`src/rtl/mult_pkg.sv`:
```
// rtl/mult_pkg.sv - shared state encodings and default width for the shift-add multiplier
package mult_pkg;

    localparam int DEFAULT_WIDTH = 4;

    typedef enum logic [1:0] {
        S_IDLE = 2'b00,
        S_RUN  = 2'b01,
        S_DONE = 2'b10
    } state_t;

endpackage

```
`src/rtl/full_adder.sv`:
```
// rtl/full_adder.sv - single-bit full-adder cell
module full_adder (
    input  logic x,
    input  logic y,
    input  logic cin,
    output logic sum,
    output logic cout
);

    assign sum  = x ^ y ^ cin;
    assign cout = (x & y) | (cin & (x ^ y));

endmodule

```
`src/rtl/ripple_adder4.sv`:
```
// rtl/ripple_adder4.sv - combinational ripple-carry adder chained from full-adder cells
module ripple_adder4 import mult_pkg::*; #(
    parameter int WIDTH = DEFAULT_WIDTH
) (
    input  logic [WIDTH-1:0] x,
    input  logic [WIDTH-1:0] y,
    input  logic             cin,
    output logic [WIDTH-1:0] sum,
    output logic             cout
);

    logic [WIDTH:0] carry;

    assign carry[0] = cin;
    assign cout     = carry[WIDTH];

    for (genvar i = 0; i < WIDTH; i++) begin : g_bit
        full_adder u_fa (
            .x   (x[i]),
            .y   (y[i]),
            .cin (carry[i]),
            .sum (sum[i]),
            .cout(carry[i+1])
        );
    end

endmodule

```
`src/rtl/shift_add_multiplier.sv`:
```
// rtl/shift_add_multiplier.sv - sequential unsigned shift-and-add multiplier with start/busy/done
module shift_add_multiplier import mult_pkg::*; #(
    parameter int WIDTH = DEFAULT_WIDTH
) (
    input  logic               clk,
    input  logic               rst,
    input  logic               start,
    input  logic [WIDTH-1:0]   a,
    input  logic [WIDTH-1:0]   b,
    output logic               busy,
    output logic               done,
    output logic [2*WIDTH-1:0] product
);

    localparam int CNT_W = $clog2(WIDTH + 1);

    state_t             state, state_n;
    logic [WIDTH-1:0]   m, acc, q;
    logic               c;
    logic [CNT_W-1:0]   cnt;
    logic [WIDTH-1:0]   add_y, add_sum;
    logic               add_cout;
    logic               last_iter;

    assign add_y     = q[0] ? m : '0;
    assign last_iter = (cnt == CNT_W'(1));

    // C is cleared by every shift, so it supplies the zero carry-in of each iteration
    ripple_adder4 #(.WIDTH(WIDTH)) u_adder (
        .x   (acc),
        .y   (add_y),
        .cin (c),
        .sum (add_sum),
        .cout(add_cout)
    );

    always_ff @(posedge clk or posedge rst) begin
        if (rst) begin
            state <= S_IDLE;
        end else begin
            state <= state_n;
        end
    end

    always_comb begin
        state_n = state;
        busy    = 1'b0;
        done    = 1'b0;
        case (state)
            S_IDLE: begin
                if (start) begin
                    state_n = S_RUN;
                end
            end
            S_RUN: begin
                busy = 1'b1;
                if (last_iter) begin
                    state_n = S_DONE;
                end
            end
            S_DONE: begin
                busy    = 1'b1;
                done    = 1'b1;
                state_n = S_IDLE;
            end
            default: state_n = S_IDLE;
        endcase
    end

    always_ff @(posedge clk or posedge rst) begin
        if (rst) begin
            m       <= '0;
            acc     <= '0;
            c       <= 1'b0;
            q       <= '0;
            cnt     <= '0;
            product <= '0;
        end else begin
            case (state)
                S_IDLE: begin
                    if (start) begin
                        m   <= a;
                        q   <= b;
                        acc <= '0;
                        c   <= 1'b0;
                        cnt <= CNT_W'(WIDTH);
                    end
                end
                S_RUN: begin
                    c   <= 1'b0;
                    acc <= {add_cout, add_sum[WIDTH-1:1]};
                    q   <= {add_sum[0], q[WIDTH-1:1]};
                    cnt <= cnt - CNT_W'(1);
                    // Capture the post-shift {ACC,Q} so product is already valid while done is high
                    if (last_iter) begin
                        product <= {add_cout, add_sum, q[WIDTH-1:1]};
                    end
                end
                default: ;
            endcase
        end
    end

endmodule
```
`config.mk`:
```
export PLATFORM = ihp-sg13g2
export DESIGN_NAME = shift_add_multiplier
export DESIGN_NICKNAME = d
export VERILOG_FILES = /design/src/rtl/mult_pkg.sv /design/src/rtl/full_adder.sv /design/src/rtl/ripple_adder4.sv /design/src/rtl/shift_add_multiplier.sv
export SDC_FILE = /design/constraint.sdc
export NUM_CORES = 1
export LEC_CHECK = 0
export BUFFER_PORTS_ARGS = -buffer_cell sg13g2_buf_2
export CORE_AREA = 20 20 83 86
export CTS_BUF_LIST = sg13g2_buf_4
export CTS_CLUSTER_DIAMETER = 50
export CTS_CLUSTER_SIZE = 4
export DETAILED_ROUTE_END_ITERATION = 10
export DIE_AREA = 0 0 103 106
export PLACE_DENSITY_LB_ADDON = 0.1
export SLEW_MARGIN = 20
export SYNTH_ARGS = -nofsm -noshare
export SYNTH_HDL_FRONTEND = slang
export SYNTH_HIERARCHICAL = 1
export SYNTH_SLANG_ARGS = --single-unit
```
`constraint.sdc`:
```
create_clock -name clk -period 3.35 [get_ports clk]
set_input_delay 0.67 -clock clk [delete_from_list [all_inputs] [get_ports clk]]
set_output_delay 0.67 -clock clk [all_outputs]
set_load 0.02 [all_outputs]
```
==> results of run 1 <==
## cells in the final DEF, fill, tap and decap left out, types with 2 or more instances in the layout
master / synthesis / final
a21o_1: 4 / 4
mux2_1: 14 / 14
nor2_1: 11 / 11
o21ai_1: 10 / 10
buf_1: 2 / 6
inv_1: 3 / 6
buf_4: 0 / 5
a22oi_1: 5 / 5
a21oi_1: 5 / 5
and2_1: 8 / 8
buf_2: 1 / 20
nor2b_1: 7 / 7
xnor2_1: 8 / 8
dfrbpq_1: 25 / 25
or2_1: 2 / 2
nor2b_2: 2 / 2
tielo: 1 / 3
## cell type report
cell class,count,share of cell area
clock buffer,5,0.0293
tie,3,0.00878
multi-input combinational,79,0.364
clock inverter,3,0.00659
timing repair buffer,26,0.0908
inverter,3,0.00659
sequential,25,0.494
## worst max-delay path by stage
stage	from	end	slack, ns	cells after the start
after CTS	state[0]$_DFFE_PP0P_	busy	1.81	3
after global routing	q[0]$_DFFE_PP0P_	acc[2]$_DFFE_PP0P_	1.71	11
final	state[0]$_DFFE_PP0P_	busy	1.82	3
after detailed placement	rst	m[0]$_DFFE_PP0P_	1.86	4
after global placement	rst	m[0]$_DFFE_PP0P_	1.85	4
after floorplan	state[0]$_DFFE_PP0P_	busy	2.00	3
## metrics by stage
step | power [mW] | worst slack [ns] | instances
6_report | 1.11 | 1.82 | 144
5_1_grt | 1.18 | 1.71 | 144
4_1_cts | 1.12 | 1.81 | 144
3_5_place_dp | 1.00 | 1.86 | 136
3_3_place_gp | 0.993 | 1.85 | 136
2_1_floorplan | 0.915 | 2.00 | 114
## metal layers
metal   up-vias  track usage  routed length [um]  part of all wire
Metal5        -            0                   0                 0
Metal4        0            0                  34             0.010
Metal3        4       0.0711                1530              0.46
Metal2      373        0.118                1720              0.52
Metal1      458            -                   -                 -
## cells by family after synthesis
family	synth area share
compound gates	0.110
xor+xnor	0.0529
buf+inv	0.0289
flops	0.557
mux	0.116
other cells	0.00330
simple gates	0.132
## power breakdown
group          switching (mW)  internal, mW
combinational           0.164         0.184
sequential             0.0612         0.584
clock                  0.0605        0.0578
total                   0.286         0.826
## sequential cells by signal (all words and copies together) (netlist names)
| register | cells |
|---|---|
| q | 4 |
| cnt | 3 |
| product | 8 |
| acc | 4 |
| state | 2 |
| m | 4 |
## tightest hold or removal path: cells and delay by family, from the launching register on
family,cells,cell delay (ns)
AOI/OAI and AO/OA,2,0.09
DFF,1,0.20
## cell usage after synthesis
| library cell | instances |
|---|---|
| dfrbpq_1 | 25 |
| mux2_1 | 14 |
| nor2_1 | 11 |
| o21ai_1 | 10 |
| and2_1 | 8 |
| xnor2_1 | 8 |
| nor2b_1 | 7 |
| a21oi_1 | 5 |
| a22oi_1 | 5 |
| a21o_1 | 4 |
| inv_1 | 3 |
| buf_1 | 2 |
| nor2b_2 | 2 |
| or2_1 | 2 |
| and3_1 | 1 |
| buf_2 | 1 |
| buf_8 | 1 |
| nand3_1 | 1 |
| nor3_1 | 1 |
| tielo | 1 |
==> results by group, run 1 <==
Status
  – Outcome: completed

Clock network
  – Hold buffers post-CTS: 0
  – CTS tree: built
  – Root buffer cell: buf_4
  – Clk sink count: 25
  – Worst-skew pair later-pin latency: 0.19 ns
  – Buffer depth of the longest clock path: 2
  – CTS clock-pin slew for the worst setup and hold paths: 0.05 ns
  – Post-CTS setup buffers: 0
  – Num CTS Buffers: 5
  – Post_cts resized: 0
  – Htree depth: 2

Timing
  – Final min period: 1.53 ns
  – Final Hold Vio Count: 0
  – Clk_skew: 0.00362 ns
  – Worst-Margin Slew: 0.257 ns
  – Setup TNS: 0 ns
  – Final Max Tran Viols: 0
  – Rel. slew slack: 0.897
  – Setup violators final: 0
  – RSZ-0062 raised after global routing: no
  – F_max: 655 MHz
  – Fin crit share: 0.456
  – Max-fanout violation count: 0
  – WHS: 0.318 ns

Pwr
  – Worst vdd ir: 1.61 mV
  – Leak: 95.1 nW
  – PD cells: 448 nW/um^2

Final layout
  – Multi-input gate area: 902 um^2
  – Final instance area: 2480 um^2
  – Synthesis-to-finish area growth: 12.8%
  – Fin util: 0.657
  – ANT cells: 0
  – Layout Nets: 154
  – Register area: 1220 um^2
  – Final-layout fill cell count: 184
  – Layout cell share with drive strength beyond 1: 0.188

Drt
  – WL per Instance: 22.8 um
  – Final wirelength: 3280 um
  – ANT nets after route: 0
  – Avg Vias per Cell: 5.80
  – DRC Markers: 0
  – Initial DRC Count: 19
  – DRT Pass-1 Iters: 4
  – Routed via count: 835

Min path
  – Tightest Hold Check Type: register to register
  – Hold EP: q[2]$_DFFE_PP0P_
  – Worst hold stages: 2
  – Min-delay src: q[2]$_DFFE_PP0P_

Setup path
  – WP data arrival: 0.86 ns
  – R2R Setup Slk: 1.85 ns
  – Crit-path slowest cell: dfrbpq_1
  – Reg2reg path depth: 11
  – CP Cell Sequence: nor2b_2, or2_1, buf_2
  – R2r endpoint: acc[2]$_DFFE_PP0P_
  – Crit path largest cell delay: 0.25 ns
  – Critical path capture point type: primary output
  – CP delay by family, top: simple AND/OR/NAND/NOR gates
  – WP data required: 2.68 ns
  – Crit path kind: register to primary output
  – CP bufs+invs: 1
  – Setup crit start kind: register
  – Launching point of the worst reg2reg path: q[0]$_DFFE_PP0P_
  – Crit path max fanout: 7

Place
  – Placed cell areas: 2390 um^2
  – Hpwl dp: 2620 um
  – Gpl congestion: 0.501
  – Port bufs: 20

Global route
  – Initial antenna violation count: 0
  – First-pass GRT wire length: 5340 um
  – Global route overflow: 0
  – Vias in the first global route: 868
  – Largest net degree at the start of global routing: 9
  – Global Route Usage Sum: 0.0455

Floorplanning
  – Initial Utilization: 0.582
  – Die X: 103 um
  – Area of the die: 10900 um^2
  – Rows: 16
  – Ports: 21
  – Die height: 106 um
  – Core Area: 3770 um^2
  – Tap Count: 0

Yosys
  – Flops & latches, synth: 25
  – Cell taking the most area after synthesis: dfrbpq_1
  – Cells after Synth: 112
  – Cell Area, Synth: 2200 um^2
  – Avg Cell Area, Syn: 19.6 um^2
  – Post-synthesis sequential area ratio: 0.557
  – Number of distinct library cells after synthesis: 20
  – Synth top area cells: dfrbpq_1 56%, mux2_1 12%, xnor2_1 5.3%
  – Top cell type's share of synthesized area: 0.557
  – Yosys warns: 8

Job
  – Maximum Capacitance Violations: 0
Note: power is estimated with default switching activity, not from simulation.
==> run 2, diff against run 1 <==
Settings changed: CORE_AREA 20 20 83 86 to unset, CORE_MARGIN set to 20, CORE_UTILIZATION set to 57, DIE_AREA 0 0 103 106 to unset.
Clock period 3.35 ns to 1.46 ns, I/O delays scaled along.
==> run 2 against run 1 <==
Hold slack got worse by 0.025 ns; die area shrank 4.5%; combinational power up 140%; critical path depth is 8 higher; critical endpoint is now acc[2]$_DFFE_PP0P_.
==> results by group, run 2 (synthesized netlist as in run 1, its figures left out) <==
Status
  – Outcome: completed

Final layout
  – Final-layout fill cell count: 161
  – ANT cells: 0
  – Most common cell after layout, fill and taps aside: dfrbpq_1
  – Register area: 1220 um^2
  – Fin util: 0.715
  – Most flops, register: product
  – Synthesis-to-finish area growth: 14.3%
  – Number of flip-flops in the largest register: 8
  – Most frequent cells in the layout: 25 x dfrbpq_1, 20 x buf_2, 14 x mux2_1
  – Final instance area: 2510 um^2
  – Multi-input gate area: 913 um^2
  – Layout cell share with drive strength beyond 1: 0.204
  – Layout Nets: 157

Setup path
  – R2R Setup Slk: 0.14 ns
  – CP bufs+invs: 0
  – Crit path max fanout: 3
  – CP Cell Sequence: and2_1, nor2_1, nor2_2, a21oi_1, nor2_2, a21oi_1, nor2_2, xnor2_1, xnor2_1, and2_1, a21o_1
  – Crit path kind: register to register
  – Crit path largest cell delay: 0.19 ns
  – WP depth: 11
  – Setup crit start kind: register
  – CP Capture Point: acc[2]$_DFFE_PP0P_
  – WP data arrival: 1.40 ns
  – Reg2reg path depth: 11
  – Beginning of the critical path: m[0]$_DFFE_PP0P_
  – Launching point of the worst reg2reg path: m[0]$_DFFE_PP0P_
  – Crit-path slowest cell: dfrbpq_1
  – Top cell by count, worst path: nor2_2
  – Critical path capture point type: register
  – CP delay by family, top: simple AND/OR/NAND/NOR gates
  – R2r endpoint: acc[2]$_DFFE_PP0P_
  – WP data required: 1.54 ns

Pwr
  – Net Switching: 0.689 mW
  – PD cells: 1030 nW/um^2
  – Int Power: 1.90 mW
  – Switching Fraction: 0.266
  – Worst vdd ir: 6.15 mV
  – Clock power frac: 0.107
  – Sequential share of power: 0.568
  – Leak: 77.9 nW
  – Gate power share: 0.325

Timing
  – Fin crit share: 0.905
  – Max-fanout violation count: 0
  – Rel. slew slack: 0.910
  – Final Hold Vio Count: 0
  – Clk_skew: 0.00360 ns
  – F_max: 757 MHz
  – Final Max Tran Viols: 0
  – WHS: 0.293 ns
  – Setup violators final: 0
  – RSZ-0062 raised after global routing: no
  – Worst-Margin Slew: 0.226 ns
  – Setup TNS: 0 ns
  – Worst setup margin: 0.139 ns
  – Final min period: 1.32 ns

Drt
  – Initial DRC Count: 44
  – DRT Pass-1 Iters: 4
  – Final wirelength: 3460 um
  – WL per Instance: 23.5 um
  – DRC Markers: 0
  – ANT nets after route: 0
  – Routed via count: 851
  – Avg Vias per Cell: 5.79

Floorplanning
  – Rows: 15
  – Area of the die: 10400 um^2
  – Tap Count: 0
  – Initial Utilization: 0.626
  – Die X: 102 um
  – Die height: 102 um
  – Core Area: 3510 um^2
  – Ports: 21

Global route
  – Global Route Usage Sum: 0.0486
  – Vias in the first global route: 902
  – First-pass GRT wire length: 5530 um
  – Initial antenna violation count: 0
  – Largest net degree at the start of global routing: 9
  – Global route overflow: 0

Min path
  – Tightest Hold Check Type: primary input to register
  – Worst hold stages: 2
  – Min-delay src: a[2]

Clock network
  – Buffer depth of the longest clock path: 2
  – Num CTS Buffers: 5
  – Worst-skew pair later-pin latency: 0.19 ns
  – CTS tree: built
  – Post-CTS setup buffers: 0
  – Clk sink count: 25
  – Root buffer cell: buf_4
  – Htree depth: 2
  – CTS clock-pin slew for the worst setup and hold paths: 0.05 ns

Job
  – Maximum Capacitance Violations: 0

Place
  – Hpwl dp: 2730 um
  – Gpl congestion: 0.495
  – Port bufs: 20
  – Placed cell areas: 2410 um^2
  – Place WS: 0.0381 ns
-- run 2: cell types whose count changed in the layout (fill, tap and decap cells not counted), sizes merged --
| cell | delta |
|---|---|
| buf | +3 |
-- run 2: worst reg2reg max path: cells and delay by family, from the launching register on --
| kind | cells | stage delay [ns] |
|---|---|---|
| and+or+nand+nor | 6 | 0.55 |
| DFF | 1 | 0.19 |
| AOI/OAI and AO/OA | 3 | 0.24 |
| xor gates and xnor gates | 2 | 0.23 |
-- run 2: routing by layer --
layer	GRT usage	routed length, um	share of wire	vias to the layer above
Metal1	-	-	-	469
Metal2	0.131	2030	0.59	370
Metal3	0.0711	1390	0.40	12
Metal4	0	35	0.010	0
Metal5	0	0	0	-
-- run 2: worst min path at each step --
stage | endpoint | slack [ns]
after floorplan | q[3]$_DFFE_PP0P_ | 0.28
after global placement | q[1]$_DFFE_PP0P_ | 0.30
after detailed placement | q[1]$_DFFE_PP0P_ | 0.31
after CTS | m[2]$_DFFE_PP0P_ | 0.29
after global routing | m[2]$_DFFE_PP0P_ | 0.28
final | m[2]$_DFFE_PP0P_ | 0.29
-- run 2: final cells by class --
cell class | instances | share of cell area
inverters | 3 | 0.00650
clock inverters | 3 | 0.00650
multi-input cells | 79 | 0.363
flip-flops and latches | 25 | 0.488
tie cells | 3 | 0.00867
repair buffers | 29 | 0.0983
clock buffers | 5 | 0.0289
-- run 2: power groups by stage --
stage / Clock (mW) / Sequential (mW) / Combinational, mW
global placement: 0 / 1.48 / 0.808
CTS: 0.285 / 1.48 / 0.837
global route: 0.306 / 1.50 / 0.925
detailed placement: 0 / 1.49 / 0.832
floorplan: 0 / 1.50 / 0.601
finish: 0.277 / 1.47 / 0.844
-- run 2: timing repair --
item / 4_1_cts / 5_1_grt
resized for setup: 0 / 3
setup endpoints to repair: 0 / 4
hold buffers: 0 / 0
-- run 2: through the flow --
stage	cells	power, mW
5_1_grt	147	2.73
2_1_floorplan	114	2.10
3_5_place_dp	139	2.32
4_1_cts	147	2.60
3_3_place_gp	139	2.28
6_report	147	2.59
==> run 3, diff against run 2 <==
Settings changed: MAX_ROUTING_LAYER set to Metal4.
==> run 3 against run 2 <==
Clock skew up 0.0011 ns; routed wire length grew 0.52%; critical path depth did not move; utilization unchanged; via count increased by 1.1%; sequential share of layout area stayed put; critical path type unchanged; critical endpoint unchanged; largest power group unchanged; highest routed layer unchanged.
==> results by group, run 3 (synthesized netlist as in run 1, its figures left out) <==
Timing
  – Final Max Tran Viols: 0
  – Worst-Margin Slew: 0.222 ns
  – F_max: 759 MHz
  – Final Hold Vio Count: 0
  – Setup TNS: 0 ns
  – Rel. slew slack: 0.912
  – Final min period: 1.32 ns
  – Max-fanout violation count: 0
  – Clk_skew: 0.00470 ns
  – Fin crit share: 0.903
  – Setup violators final: 0
  – RSZ-0062 raised after global routing: no

Global route
  – Largest net degree at the start of global routing: 9
  – Metal3 Use GR: 0.0715
  – GR peak layer: Metal2
  – Global Route Usage Sum: 0.0677
  – Metal4 GRT Util: 0
  – Global route overflow: 0
  – First-pass GRT wire length: 5540 um
  – Vias in the first global route: 905
  – Initial antenna violation count: 0
  – Metal2 usage: 0.130

Drt
  – Initial DRC Count: 42
  – Routed length on Metal3: 1410 um
  – Metal4 Wirelength: 37 um
  – DRC Markers: 0
  – Avg Vias per Cell: 5.85
  – Routed via count: 860
  – Final wirelength: 3480 um
  – DRT Pass-1 Iters: 4
  – ANT nets after route: 0
  – WL per Instance: 23.7 um
  – Wl on Metal2: 2030 um

Clock network
  – Post-CTS setup buffers: 0
  – CTS clock-pin slew for the worst setup and hold paths: 0.05 ns
  – Num CTS Buffers: 5
  – Worst-skew pair later-pin latency: 0.19 ns
  – Root buffer cell: buf_4
  – CTS tree: built
  – Htree depth: 2
  – Clk sink count: 25
  – Buffer depth of the longest clock path: 2

Floorplanning
  – Tap Count: 0
  – Initial Utilization: 0.626
  – Die height: 102 um
  – Ports: 21
  – Core Area: 3510 um^2
  – Area of the die: 10400 um^2
  – Rows: 15
  – Die X: 102 um

Min path
  – Tightest Hold Check Type: primary input to register

Setup path
  – Crit path max fanout: 3
  – WP data arrival: 1.40 ns
  – Setup crit start kind: register
  – Crit path kind: register to register
  – WP data required: 1.54 ns
  – Critical path capture point type: register

Final layout
  – Layout cell share with drive strength beyond 1: 0.204
  – Most flops, register: product
  – Most common cell after layout, fill and taps aside: dfrbpq_1
  – Most frequent cells in the layout: 25 x dfrbpq_1, 20 x buf_2, 14 x mux2_1
  – ANT cells: 0
  – Layout Nets: 157
  – Synthesis-to-finish area growth: 14.3%
  – Number of flip-flops in the largest register: 8
  – Fin util: 0.715

Place
  – Gpl congestion: 0.610
  – Port bufs: 20
  – Hpwl dp: 2730 um

Pwr
  – Sequential share of power: 0.568
  – Switching Fraction: 0.266
  – PD cells: 1030 nW/um^2
  – Worst vdd ir: 6.15 mV
  – Clock power frac: 0.107
  – Gate power share: 0.325
  – Leak: 77.9 nW
  – Int Power: 1.90 mW
  – Net Switching: 0.690 mW

Job
  – Maximum Capacitance Violations: 0

Status
  – Outcome: completed
-- run 3: cell counts in the layout (fill, tap and decap cells not counted) --
Identical to the previous run, type by type.
-- run 3: timing repair --
item	CTS	global route
endpoints found under the setup margin	0	4
hold endpoints to repair	0	0
hold buffers	0	0
resized for setup	0	3
-- run 3: through the flow --
stage	instance area [um^2]	setup slack, ns	power [mW]	hold slack (ns)	std cells
after floorplan	2210	0.124	2.10	0.281	114
after global placement	2410	0.0987	2.28	0.296	139
after detailed placement	2410	0.0381	2.32	0.306	139
after CTS	2500	0.0163	2.60	0.288	147
after global routing	2510	0.0251	2.73	0.282	147
final	2510	0.142	2.59	0.293	147
-- run 3: final cells by class --
type / instances / area, um^2
Multi-Input combinational cell: 79 / 913
Clock buffer: 5 / 72.6
Clock inverter: 3 / 16.3
Sequential cell: 25 / 1220
Tie cell: 3 / 21.8
Inverter: 3 / 16.3
Timing Repair Buffer: 29 / 247
Fill cell: 161 / 1000
-- run 3: worst paths after layout --
check | from | endpoint | slack (ns) | depth (start not counted)
setup / recovery | m[0]$_DFFE_PP0P_ | acc[2]$_DFFE_PP0P_ | 0.14 | 11
hold / removal | a[2] | m[2]$_DFFE_PP0P_ | 0.29 | 2
setup reg to reg | m[0]$_DFFE_PP0P_ | acc[2]$_DFFE_PP0P_ | 0.14 | 11
hold reg to reg | q[2]$_DFFE_PP0P_ | q[2]$_DFFE_PP0P_ | 0.32 | 2
max in group asynchronous | rst | product[1]$_DFFE_PP0P_ | 0.74 | 3
min in group asynchronous | rst | cnt[1]$_DFFE_PP0P_ | 0.42 | 2
-- run 3: critical path: stages (launching register included) --
cell	delay (ns)
dfrbpq_1	0.19
and2_1	0.13
nor2_1	0.06
nor2_2	0.09
a21oi_1	0.09
nor2_2	0.09
a21oi_1	0.09
nor2_2	0.08
xnor2_1	0.11
xnor2_1	0.12
and2_1	0.11
a21o_1	0.06
-- run 3: power by group through the flow --
stage / sequential, mW / combinational [mW] / clock (mW)
6_report: 1.47 / 0.842 / 0.278
5_1_grt: 1.50 / 0.925 / 0.306
4_1_cts: 1.48 / 0.837 / 0.285
3_5_place_dp: 1.49 / 0.832 / 0
3_3_place_gp: 1.48 / 0.808 / 0
2_1_floorplan: 1.50 / 0.601 / 0
-- run 3: layer usage --
layer   up-vias  share of wire
Metal5        -              0
Metal4        0          0.011
Metal3        8           0.41
Metal2      381           0.58
Metal1      471              -
